<file path="src/rtl/simon_dec_key_prep.sv">
// Simon decryption key pre-expansion: runs the forward key schedule and presents the
// last NKW round keys in reverse order. Define SIMON_KEYPREP_2STEP_EN for two steps per cycle.
module simon_dec_key_prep #(
    parameter int WW  = 16,
    parameter int NKW = 4
) (
    input  logic               clk_i,
    input  logic               rst_ni,
    input  logic               flush_i,
    input  logic               key_valid_i,
    output logic               key_ready_o,
    input  logic [NKW*WW-1:0]  key_i,
    output logic               rkey_valid_o,
    input  logic               rkey_ready_i,
    output logic [NKW*WW-1:0]  rkey_o,
    output logic [5:0]         zidx_o,
    output logic               busy_o
);

    typedef enum logic [1:0] {S_IDLE, S_RUN, S_DONE} state_t;
    typedef logic [NKW-1:0][WW-1:0] kstate_t;

    // Total schedule length T; zero marks an illegal (WW,NKW) pair.
    function automatic int sched_rounds(input int w, input int m);
        int r;
        r = 0;
        if      (w == 16 && m == 4) r = 32;
        else if (w == 24 && m == 3) r = 36;
        else if (w == 24 && m == 4) r = 36;
        else if (w == 32 && m == 3) r = 42;
        else if (w == 32 && m == 4) r = 44;
        else if (w == 48 && m == 2) r = 52;
        else if (w == 48 && m == 3) r = 54;
        else if (w == 64 && m == 2) r = 68;
        else if (w == 64 && m == 3) r = 69;
        else if (w == 64 && m == 4) r = 72;
        return r;
    endfunction

    // Sequences as published, z_0 in the leftmost (most significant) digit.
    function automatic logic [61:0] z_published(input int w, input int m);
        logic [61:0] z;
        z = 62'b11111010001001010110000111001101111101000100101011000011100110;
        if (w == 24 && m == 4)
            z = 62'b10001110111110010011000010110101000111011111001001100001011010;
        else if ((w == 32 && m == 3) || (w == 48 && m == 2) || (w == 64 && m == 2))
            z = 62'b10101111011100000011010010011000101000010001111110010110110011;
        else if ((w == 32 && m == 4) || (w == 48 && m == 3) || (w == 64 && m == 3))
            z = 62'b11011011101011000110010111100000010010001010011100110100001111;
        else if (w == 64 && m == 4)
            z = 62'b11010001111001101011011000100000010111000011001010010011101111;
        return z;
    endfunction

    function automatic logic [61:0] reverse62(input logic [61:0] p);
        logic [61:0] r;
        for (int i = 0; i < 62; i++) r[i] = p[61-i];
        return r;
    endfunction

    localparam int              T_ROUNDS  = sched_rounds(WW, NKW);
    localparam bit              LEGAL     = (T_ROUNDS != 0);
    localparam int              NSTEP     = LEGAL ? T_ROUNDS - NKW : 2;
    localparam logic [61:0]     ZSEQ      = reverse62(z_published(WW, NKW));
    localparam logic [WW-1:0]   C_CONST   = {{(WW-2){1'b1}}, 2'b00};
    localparam logic [5:0]      ZIDX_LAST = 6'((NSTEP - 1) % 62);
    localparam logic [6:0]      LAST_CNT  = 7'(NSTEP - 1);

    if (!LEGAL) begin : g_illegal_params
        $error("simon_dec_key_prep: unsupported (WW,NKW) pair");
    end

    function automatic logic [WW-1:0] ror1(input logic [WW-1:0] x);
        return {x[0], x[WW-1:1]};
    endfunction

    function automatic logic [WW-1:0] ror3(input logic [WW-1:0] x);
        return {x[2:0], x[WW-1:3]};
    endfunction

    // One forward schedule step: words shift down, the new top word is derived.
    function automatic kstate_t sched_step(input kstate_t s, input logic zb);
        kstate_t         r;
        logic [WW-1:0]   t;
        for (int i = 0; i < NKW - 1; i++) r[i] = s[i+1];
        t = ror3(s[NKW-1]);
        if (NKW == 4) t = t ^ s[1];
        r[NKW-1] = s[0] ^ t ^ ror1(t) ^ C_CONST ^ {{(WW-1){1'b0}}, zb};
        return r;
    endfunction

    state_t              state;
    kstate_t             ks;
    logic [6:0]          step_cnt;
    logic [5:0]          zcnt;

    kstate_t             ks_one;
    kstate_t             ks_run;
    logic [5:0]          zcnt_p1;
    logic [5:0]          zcnt_run;
    logic [6:0]          cnt_run;
    logic                run_last;
    logic [NKW*WW-1:0]   rkey_next;

`ifdef SIMON_KEYPREP_2STEP_EN
    localparam logic [6:0] LAST2_CNT = 7'(NSTEP - 2);
    kstate_t             ks_two;
    logic [5:0]          zcnt_p2;
`endif

    // NOTE: every combinational output gets a default first so no path can infer a latch.
    always_comb begin
        zcnt_p1 = (zcnt == 6'd61) ? 6'd0 : zcnt + 6'd1;
        ks_one  = sched_step(ks, ZSEQ[zcnt]);
`ifdef SIMON_KEYPREP_2STEP_EN
        zcnt_p2  = (zcnt_p1 == 6'd61) ? 6'd0 : zcnt_p1 + 6'd1;
        ks_two   = sched_step(ks_one, ZSEQ[zcnt_p1]);
        // Odd NSTEP leaves a single step for the final cycle.
        ks_run   = (step_cnt == LAST_CNT) ? ks_one : ks_two;
        zcnt_run = zcnt_p2;
        cnt_run  = step_cnt + 7'd2;
        run_last = (step_cnt == LAST_CNT) || (step_cnt == LAST2_CNT);
`else
        ks_run   = ks_one;
        zcnt_run = zcnt_p1;
        cnt_run  = step_cnt + 7'd1;
        run_last = (step_cnt == LAST_CNT);
`endif
        rkey_next = '0;
        for (int i = 0; i < NKW; i++) rkey_next[i*WW +: WW] = ks_run[NKW-1-i];
    end

    // NOTE: sequential state uses non-blocking assignments only, so every register
    // samples pre-edge values regardless of statement order.
    always_ff @(posedge clk_i or negedge rst_ni) begin
        if (!rst_ni) begin
            // NOTE: the key state is a handful of flops, not a RAM, so it is reset with the rest.
            state        <= S_IDLE;
            ks           <= '0;
            step_cnt     <= '0;
            zcnt         <= '0;
            key_ready_o  <= 1'b1;
            rkey_valid_o <= 1'b0;
            rkey_o       <= '0;
            zidx_o       <= '0;
            busy_o       <= 1'b0;
        end else if (flush_i) begin
            state        <= S_IDLE;
            step_cnt     <= '0;
            zcnt         <= '0;
            key_ready_o  <= 1'b1;
            rkey_valid_o <= 1'b0;
            busy_o       <= 1'b0;
        end else begin
            case (state)
                S_IDLE: begin
                    if (key_valid_i && key_ready_o) begin
                        ks          <= kstate_t'(key_i);
                        step_cnt    <= '0;
                        zcnt        <= '0;
                        state       <= S_RUN;
                        key_ready_o <= 1'b0;
                        busy_o      <= 1'b1;
                    end
                end
                S_RUN: begin
                    ks       <= ks_run;
                    step_cnt <= cnt_run;
                    zcnt     <= zcnt_run;
                    if (run_last) begin
                        state        <= S_DONE;
                        busy_o       <= 1'b0;
                        rkey_valid_o <= 1'b1;
                        rkey_o       <= rkey_next;
                        zidx_o       <= ZIDX_LAST;
                    end
                end
                S_DONE: begin
                    if (rkey_ready_i) begin
                        state        <= S_IDLE;
                        rkey_valid_o <= 1'b0;
                        key_ready_o  <= 1'b1;
                    end
                end
                default: begin
                    state        <= S_IDLE;
                    key_ready_o  <= 1'b1;
                    rkey_valid_o <= 1'b0;
                    busy_o       <= 1'b0;
                end
            endcase
        end
    end

endmodule

</file>
<file path="config.mk">
export PLATFORM = asap7
export DESIGN_NAME = simon_dec_key_prep
export DESIGN_NICKNAME = d
export VERILOG_FILES = /design/src/rtl/simon_dec_key_prep.sv
export SDC_FILE = /design/constraint.sdc
export NUM_CORES = 1
export LEC_CHECK = 0
export ABC_CLOCK_PERIOD_IN_PS = 360
export BUFFER_PORTS_ARGS = -buffer_cell BUFx2_ASAP7_75t_R
export CORE_ASPECT_RATIO = 1.4
export CORE_MARGIN = 2.5
export CORE_UTILIZATION = 58
export CORNER = TC
export CTS_CLUSTER_DIAMETER = 5
export DETAILED_ROUTE_END_ITERATION = 8
export PLACE_DENSITY = 0.88
export SETUP_SLACK_MARGIN = 50.0
export SYNTH_ARGS = -nofsm -noshare
export SYNTH_HDL_FRONTEND = slang
export SYNTH_SLANG_ARGS = --single-unit
</file>
<file path="constraint.sdc">
# times in ps, capacitances in fF
create_clock -name clk_i -period 360 [get_ports clk_i]
set_clock_uncertainty 10 [all_clocks]
set_input_delay 36 -clock clk_i [delete_from_list [all_inputs] [get_ports clk_i]]
set_output_delay 36 -clock clk_i [all_outputs]
set_load 1 [all_outputs]
</file>
-- Word level (Yosys, flattened, before mapping)
Memories as Yosys holds them, arrays and structs flattened.
Index checks and enable logic that the tools add are counted.
- register bits after elaboration: 147
- latch bits: 0
- memory bits (writable): 0
- ROM bits: 64
- input port bits: 69
- output and inout bits: 73
- logic and storage cells: 71
- memories: 1
- add/sub/neg operators: 2
- multiply operators: 0
- div/mod/pow operators: 0
- order comparisons: 1
- equal/unequal tests: 11
- shift-type cells: 0
- mux-type cells: 27
- bitwise operators: 6
- reductions and logical operators: 11
- memories (memory ; depth ; width ; rd ports ; clocked after Yosys merged registers in ; wr ports ; RTL line ; source):
    (no name shown) ; 64 ; 1 ; 1 ; 0 ; 0 ; 114 ; ks_one = sched_step(ks, ZSEQ[zcnt]);
- operators by type and width (cell ; number):
    64-bit one-hot mux with 2 select lines ; 1
    64-bit two-way mux ; 1
    16-bit XOR ; 3
    6-bit two-way mux ; 3
    3-bit AND reduction ; 6
    16-bit by 1-bit XOR with 16-bit output ; 1
    7-bit two-way mux ; 2
    14-bit NOT ; 1
    7-bit one-hot mux with 2 select lines ; 1
    6-bit one-hot mux with 2 select lines ; 1
    1-bit two-way mux ; 10
    3-bit != test, second input constant ; 3
    1-bit one-hot mux with 3 select lines ; 3
    2-bit two-way mux ; 4
    2-bit != test, second input constant ; 4
    7-bit by 1-bit adder with 7-bit output, second input constant ; 1
    7-bit by 5-bit == test with 1-bit output, second input constant ; 1
    6-bit by 7-bit less-than comparator with 1-bit output, second input constant ; 1
    6-bit by 1-bit adder with 6-bit output, second input constant ; 1
    6-bit == test, second input constant ; 1
    2-bit one-hot mux with 3 select lines ; 1
    3-bit nonzero test ; 1
    2-bit by 1-bit == test with 1-bit output, second input constant ; 1
    2-bit == test, second input constant ; 1
    5 further kinds ; 5

-- Depth between registers and ports, before layout
Gate-level depths: netlist of run 1.
- depth in word-level cells: 6
- depth in mapped cells: 7
- mapped depth without buffers: 6

-- Worst setup path before layout of run 1
Ideal clock, no wire load.
- path type: register to register
- start point: register state[0]
- end point: register ks[10] in the netlist's numbering
- library setup time: 25.8 ps
- arrival: 246.4 ps
- slack: 77.8 ps
- stages on the path, launching flop included: 8
- buffers on the path: 3
- cell sequence: DFFASRHQNx1 -> INVx1 -> BUFx3 -> NAND2x1 -> BUFx2 -> BUFx2 -> OA211x2 -> AOI21x1
- word-level cells in the longest chain between the ends: 3
- elaborated cells on any way between the ends: 6
- RTL lines (what ; RTL line ; source):
    start: declaration ; 92 ; state_t state;
    start signal: assignment ; 138 ; state <= S_IDLE;
    start signal: assignment ; 148 ; state <= S_IDLE;
    start signal: assignment ; 161 ; state <= S_RUN;
    2-bit by 1-bit == test with 1-bit output / 2-bit logical NOT (equally long branches) ; 155 ; case (state)
    2-bit nonzero test (no source line) / 2-bit != test (equally long branches) ; - ;
    3-bit AND reduction (no source line) ; - ;
    end signal: assignment ; 158 ; ks <= kstate_t'(key_i);
    end signal: assignment ; 167 ; ks <= ks_run;
    end: declaration ; 93 ; kstate_t ks;
Parallel ways exist; a longest one is shown, timed or not.
A chain may end at the register's enable or synchronous reset.

-- Final worst setup path of run 1
- start point: register state[0]
- end point: register ks[53] in the netlist's numbering
The elaborated chain is that of the path after synthesis.

==> impl_metrics.csv, run 1 <==
group,metric,value,unit
run_status,run_status,"complete, no violations",
detailed_routing,ant_nets,0,
clock_network,clk_latency,86,ps
setup_path,cp-end-kind,"flop",
placement,dp_hpwl,2.117,mm
floorplanning,start_util,0.5978,
sta,timing.fmax,3.188,GHz
setup_path,r2r_start,"state[0]$_DFFE_PN0P_",
setup_path,required,412,ps
floorplanning,io_pins,142,
setup_path,critPathBufInv,3,
floorplanning,rows,60,
layout,layout_commonest_cell,"BUFx2",
layout,antenna_cells,0,
global_route,grt_pass1_wl,4.240,mm
setup_path,crit_top_cell,"OA211x2",
setup_path,arrival,365,ps
global_route,grt_pass1_vias,7639,
yosys,yosysWarnings,1,
global_route,grt_max_degree,64,
detailed_routing,wl_m2,797,µm
detailed_routing,via_per_inst,6.886,
yosys,synth_seq_cells,147,
setup_path,cp-start-kind,"flop",
clock_network,clkTransAtPathRegs,15,ps
power,peakVddDrop,4.255,mV
yosys,synth.yosys.seq_area_share,0.4888,
sta,rsz0062_at_grt,"true",
yosys,synthCells,752,
sta,period_minus_slack,313.7,ps
yosys,synth_top_cell_area_share,0.4888,
job,drv_cap,0,
sta,worst_slew_pin_slew,254.7,ps
setup_path,r2r_slack,46,ps
layout,nFillCells,818,
layout,mostFrequentLayoutCells,"246 x BUFx2, 147 x DFFASRHQNx1, 147 x TIEHIx1, 130 x NAND2x1, 81 x INVx1",
layout,syn_to_final_growth,28.26,%
worst_hold_path,holdPathStages,5,
yosys,synth_area_leaders,"DFFASRHQNx1 49%, NAND2x1 10%, OA211x2 6.5%, OA21x2 6.5%, AOI21x1 6.4%",
detailed_routing,first_pass_iters,4,
worst_hold_path,holdPathEnd,"ks[57]$_DFFE_PN0P_",
setup_path,cp_max_fo,63,
clock_network,cts_buffers,17,
layout,seq_area,55.72,µm²
layout,fin_util,0.7667,
sta,final_hold_viol_count,0,
sta,maxSlewViolCount,0,
setup_path,cp_slowest_cell,"OA211x2",
global_route,grt.overflow.total,0,
yosys,postSynthAreaPerCell,0.1516,µm²
yosys,synth_top_area_cell,"DFFASRHQNx1",
detailed_routing,num_vias,8745,
worst_hold_path,hold_start,"key_i[57]",
placement,place.gp.congestion,0.5728,
sta,final.setup.tns,0,ps
setup_path,critPathMaxStageDelay,67,ps
detailed_routing,drt-initial-drc-count,339,
setup_path,critPathKind,"reg -> reg",
detailed_routing,wl_per_cell,2.271,µm
yosys,synth.distinct_cells,31,
floorplanning,fp.coreArea,190.7,µm²
yosys,synthesis.area,114.0,µm²
power,powerDensity,11520,nW/µm²
power,total_power,1.685,mW
sta,setup_viol,0,
floorplanning,die_w,16.85,µm
clock_network,cts_tree,"done",
layout,multi_input_area,50.29,µm²
power,leakage,113.5,nW
setup_path,timing.rr.end,"ks[53]$_DFFE_PN0P_",
setup_path,rr_worst_depth,6,
floorplanning,dieHeight,21.59,µm
clock_network,clock_sinks,147,
setup_path,crit_chain,"INVx1, BUFx3, OA211x2, BUFx6f, OA211x2, AOI21x1",
clock_network,clock_path_buffers,2,
floorplanning,fp.dieArea,363.7,µm²
layout,drive_above_1_share,0.4417,
detailed_routing,dr_wl_m4,369,µm
sta,hold_ws,1.747,ps
detailed_routing,wl_m3,1.546,mm
layout,final_nets,1206,
placement,port_buffers,139,
detailed_routing,drc,0,
clock_network,cts_root_buffer,"BUFx4",
detailed_routing,wl,2.884,mm
sta,max-slew-margin-rel,0.2041,
clock_network,h-tree-depth,4,
sta,fin_crit_sh,0.8713,
worst_hold_path,worst_hold_path_type,"in -> reg",
setup_path,crit_family,"compound AO/OA/AOI/OAI gates",
global_route,track_usage,0.09306,
==> worst max path at each step <==
stage / startpoint / endpoint / slack [ps] / cells after the start
final: state[0]$_DFFE_PN0P_ / ks[53]$_DFFE_PN0P_ / 46 / 6
after floorplan: state[0]$_DFFE_PN0P_ / ks[10]$_DFFE_PN0P_ / 78 / 7
after detailed placement: step_cnt[4]$_DFFE_PN0P_ / rkey_o[38]$_DFFE_PN0P_ / 48 / 5
after global routing: step_cnt[1]$_DFFE_PN0P_ / rkey_o[38]$_DFFE_PN0P_ / 47 / 5
after global placement: step_cnt[1]$_DFFE_PN0P_ / rkey_o[34]$_DFFE_PN0P_ / 51 / 5
after CTS: step_cnt[1]$_DFFE_PN0P_ / rkey_o[36]$_DFFE_PN0P_ / 51 / 5
==> metrics by stage <==
stage,cell area [µm²],cells,setup WS (ps)
6_report,146.2,1270,46.35
5_1_grt,146.2,1270,47.07
3_3_place_gp,132.9,1129,51.23
3_5_place_dp,132.9,1129,48.48
2_1_floorplan,120.4,899,77.76
4_1_cts,144.4,1248,50.53
==> state kept, by name, indices dropped and copies added (netlist names) <==
signal,count
step_cnt,7
busy_o,1
rkey_valid_o,1
rkey_o,64
state,2
zcnt,6
ks,64
zidx_o,1
key_ready_o,1
==> tightest hold or removal path, cell delays in order <==
cell,delay (ps)
BUFx2,16
BUFx2,18
NAND2x1,10
OA211x2,23
AOI21x1,8
==> cell type report <==
cell class	count	area share
Clock inverter	9	0.005684
Timing Repair Buffer	274	0.1460
Inverter	84	0.02543
Tap cell	120	0.02393
Clock buffer	23	0.02941
Multi-Input combinational cell	464	0.3439
Sequential cell	147	0.3811
Tie cell	149	0.04457
==> report_power, final <==
part           internal [mW]  switching, mW  total (mW)
sequential             0.469          0.122       0.591
combinational          0.361          0.280       0.642
clock                  0.256          0.197       0.453
total                   1.09          0.599        1.69
==> routing by layer <==
| metal | up-vias | share of wire | GRT usage |
|---|---|---|---|
| M7 | - | 0 | 0 |
| M6 | 0 | 0 | 0 |
| M5 | 2 | 0.059 | 0.03492 |
| M4 | 134 | 0.13 | 0.03490 |
| M3 | 748 | 0.54 | 0.2063 |
| M2 | 4758 | 0.28 | 0.1756 |
| M1 | 3103 | - | - |
==> Yosys cell counts <==
cell,instances
DFFASRHQNx1,147
NAND2x1,130
INVx1,81
OA21x2,73
OA211x2,64
AOI21x1,63
BUFx2,45
XNOR2x2,34
AO21x1,22
OAI21x1,15
XOR2x2,14
BUFx3,9
NOR2x1,8
OR3x1,8
AND3x1,5
OR2x2,5
AND2x2,4
AND4x1,4
AO32x1,4
OR4x1,4
INVx2,3
AND2x4,1
AND5x2,1
AO31x2,1
AO33x2,1
AOI211x1,1
AOI221x1,1
BUFx6f,1
NOR2x2,1
TIEHIx1,1
TIELOx1,1
==> repair_timing <==
item,4_1_cts,5_1_grt
hold buffers,86,20
cloned,0,1
hold endpoints to repair,121,20
setup buffers,1,1
pin swaps,0,1
setup endpoints to repair,24,56
gates resized for setup,1,4
==> kinds of logic after synthesis <==
group	count (synthesis)	synth area share
flip-flops	147	0.4888
other	2	0.0007674
XOR/XNOR	48	0.06753
AO/OA/AOI/OAI	245	0.2383
AND/OR/NAND/NOR	171	0.1351
buffers and inverters	139	0.06957
Note: power is estimated with default switching activity, not from simulation.
==> run 2: changes to the inputs <==
BUFFER_PORTS_ARGS = -buffer_cell BUFx4_ASAP7_75t_R   (was -buffer_cell BUFx2_ASAP7_75t_R)
==> run 2 against run 1 <==
  * Die area unchanged
  * Critical path depth fell by 1
  * Sequential cell count unchanged
  * Setup slack improved by 3.8 ps
  * Sequential share of layout area is 0.14 points lower
  * Via count shrank 3.4%
  * Combinational power about the same
  * Register-to-register slack better by 4 ps
  * Critical path type unchanged
  * Largest cell class unchanged
  * Largest power group unchanged
==> impl_metrics.csv, run 2 (synthesis gave the netlist of run 1 again) <==
group,metric,value,unit
run_status,run_status,"complete, no violations",
floorplanning,start_util,0.5978,
layout,syn_to_final_growth,28.74,%
setup_path,required,416,ps
clock_network,cts_tree,"done",
floorplanning,rows,60,
global_route,track_usage,0.09428,
clock_network,clock_path_buffers,2,
setup_path,cp_max_fo,43,
setup_path,critPathBufInv,1,
worst_hold_path,worst_hold_path_type,"in -> reg",
global_route,grt.overflow.total,0,
setup_path,cp-end-kind,"flop",
layout,drive_above_1_share,0.4210,
setup_path,arrival,365,ps
power,switching_share,0.3552,
setup_path,rr_worst_depth,5,
sta,hold_ws,7.255,ps
setup_path,r2r_start,"step_cnt[1]$_DFFE_PN0P_",
power,peakVddDrop,4.884,mV
sta,final.setup.tns,0,ps
detailed_routing,wl,2.829,mm
worst_hold_path,holdPathEnd,"ks[11]$_DFFE_PN0P_",
detailed_routing,num_vias,8452,
power,p_sw,593.0,µW
placement,place.gp.congestion,0.5829,
placement,dp_hpwl,2.075,mm
clock_network,clkTransAtPathRegs,16,ps
power,power_frac_clock,0.265,
setup_path,cp_slowest_cell,"DFFASRHQNx1",
job,drv_cap,0,
sta,final_hold_viol_count,0,
setup_path,critPathKind,"reg -> reg",
power,combPwrFrac,0.383,
detailed_routing,first_pass_iters,4,
sta,timing.fmax,3.227,GHz
setup_path,cp-startpoint,"step_cnt[1]$_DFFE_PN0P_",
floorplanning,fp.dieArea,363.7,µm²
clock_network,cts_root_buffer,"BUFx4",
worst_hold_path,hold_start,"key_i[11]",
detailed_routing,drt-initial-drc-count,233,
clock_network,clk_latency,86,ps
sta,max-slew-margin-rel,0.2440,
floorplanning,fp.coreArea,190.7,µm²
global_route,grt_max_degree,98,
layout,mostFrequentLayoutCells,"147 x DFFASRHQNx1, 147 x TIEHIx1, 140 x BUFx4, 130 x NAND2x1, 80 x INVx1",
setup_path,crit_chain,"NOR2x2, AND5x2, AND2x6, BUFx10, OA21x2",
clock_network,clock_sinks,147,
floorplanning,die_w,16.85,µm
floorplanning,dieHeight,21.59,µm
setup_path,crit_family,"simple AND/OR/NAND/NOR gates",
sta,worst_slew_pin_slew,241.9,ps
layout,final_nets,1163,
power,leakage,119.7,nW
floorplanning,io_pins,142,
detailed_routing,wl_per_cell,2.306,µm
setup_path,r2r_slack,50,ps
global_route,grt_pass1_vias,7784,
power,seqPwrFrac,0.352,
detailed_routing,drc,0,
clock_network,cts_buffers,17,
power,powerDensity,11370,nW/µm²
setup_path,timing.rr.end,"rkey_o[5]$_DFFE_PN0P_",
layout,antenna_cells,0,
sta,rsz0062_at_grt,"true",
power,intPower,1.076,mW
setup_path,critPathMaxStageDelay,70,ps
setup_path,cp-start-kind,"flop",
worst_hold_path,holdPathStages,5,
placement,port_buffers,139,
sta,setup_viol,0,
clock_network,h-tree-depth,4,
detailed_routing,via_per_inst,6.888,
sta,maxSlewViolCount,0,
detailed_routing,ant_nets,0,
layout,largest_registers,"ks x64, rkey_o x64, step_cnt x7",
global_route,grt_pass1_wl,4.310,mm
sta,period_minus_slack,309.9,ps
sta,fin_crit_sh,0.8607,
## run 2: changes by cell type in the layout (fill, tap and decap cells not counted), sizes merged
cell | before | now
BUF | 297 | 253
INV | 93 | 94
## run 2: area by class of cell
| cell class | count | area, µm² |
|---|---|---|
| clock buffer | 22 | 4.097 |
| clock inverter | 10 | 0.8894 |
| fill | 809 | 43.94 |
| inverter | 84 | 3.747 |
| multi-input combinational | 464 | 50.29 |
| sequential | 147 | 55.72 |
| tap | 120 | 3.499 |
| tie | 149 | 6.517 |
| timing repair buffer | 231 | 22.00 |
## run 2: what timing repair did
item | 4_1_cts | 5_1_grt
setup buffers | 2 | 1
pin swaps | 0 | 1
resized for setup | 2 | 6
setup endpoints to repair | 62 | 68
hold endpoints to repair | 114 | 0
hold buffers | 72 | 0
## run 2: worst max-delay path by stage
| stage | to | slack [ps] | cells after the start |
|---|---|---|---|
| after floorplan | ks[10]$_DFFE_PN0P_ | 78 | 7 |
| final | rkey_o[5]$_DFFE_PN0P_ | 50 | 5 |
| after detailed placement | rkey_o[5]$_DFFE_PN0P_ | 37 | 5 |
| after CTS | rkey_o[5]$_DFFE_PN0P_ | 51 | 5 |
| after global routing | ks[56]$_DFFE_PN0P_ | 49 | 6 |
| after global placement | rkey_o[51]$_DFFE_PN0P_ | 42 | 5 |
## run 2: tightest hold or removal path: cells and delay by family
family          cells  cell delay [ps]
buf+inv             2               39
compound gates      2               31
simple gates        1               11
## run 2: per-stage QoR
stage / instances / total power [mW] / utilization / setup WS, ps / cell area, µm²
after floorplan: 899 / 1.099 / - / 77.76 / 120.4
after global placement: 1120 / 1.202 / 0.7127 / 42.16 / 135.9
after global routing: 1227 / 1.711 / 0.7696 / 48.61 / 146.8
after detailed placement: 1120 / 1.207 / 0.7127 / 36.81 / 135.9
final: 1227 / 1.669 / 0.7696 / 50.14 / 146.8
after CTS: 1226 / 1.661 / 0.7677 / 51.22 / 146.4
## run 2: power by group through the flow
stage	clock network [mW]	logic, mW	registers [mW]
finish	0.442	0.639	0.588
global route	0.457	0.661	0.592
CTS	0.442	0.632	0.587
detailed placement	0	0.610	0.597
global placement	0	0.607	0.596
floorplan	0	0.533	0.567
## run 2: per-layer routing
| metal | up-vias | wire, µm | global-route usage |
|---|---|---|---|
| M1 | 3017 | - | - |
| M2 | 4615 | 767 | 0.1755 |
| M3 | 689 | 1520 | 0.2088 |
| M4 | 131 | 368 | 0.03760 |
| M5 | 0 | 173 | 0.03603 |
| M6 | 0 | 0 | 0 |
| M7 | - | 0 | 0 |
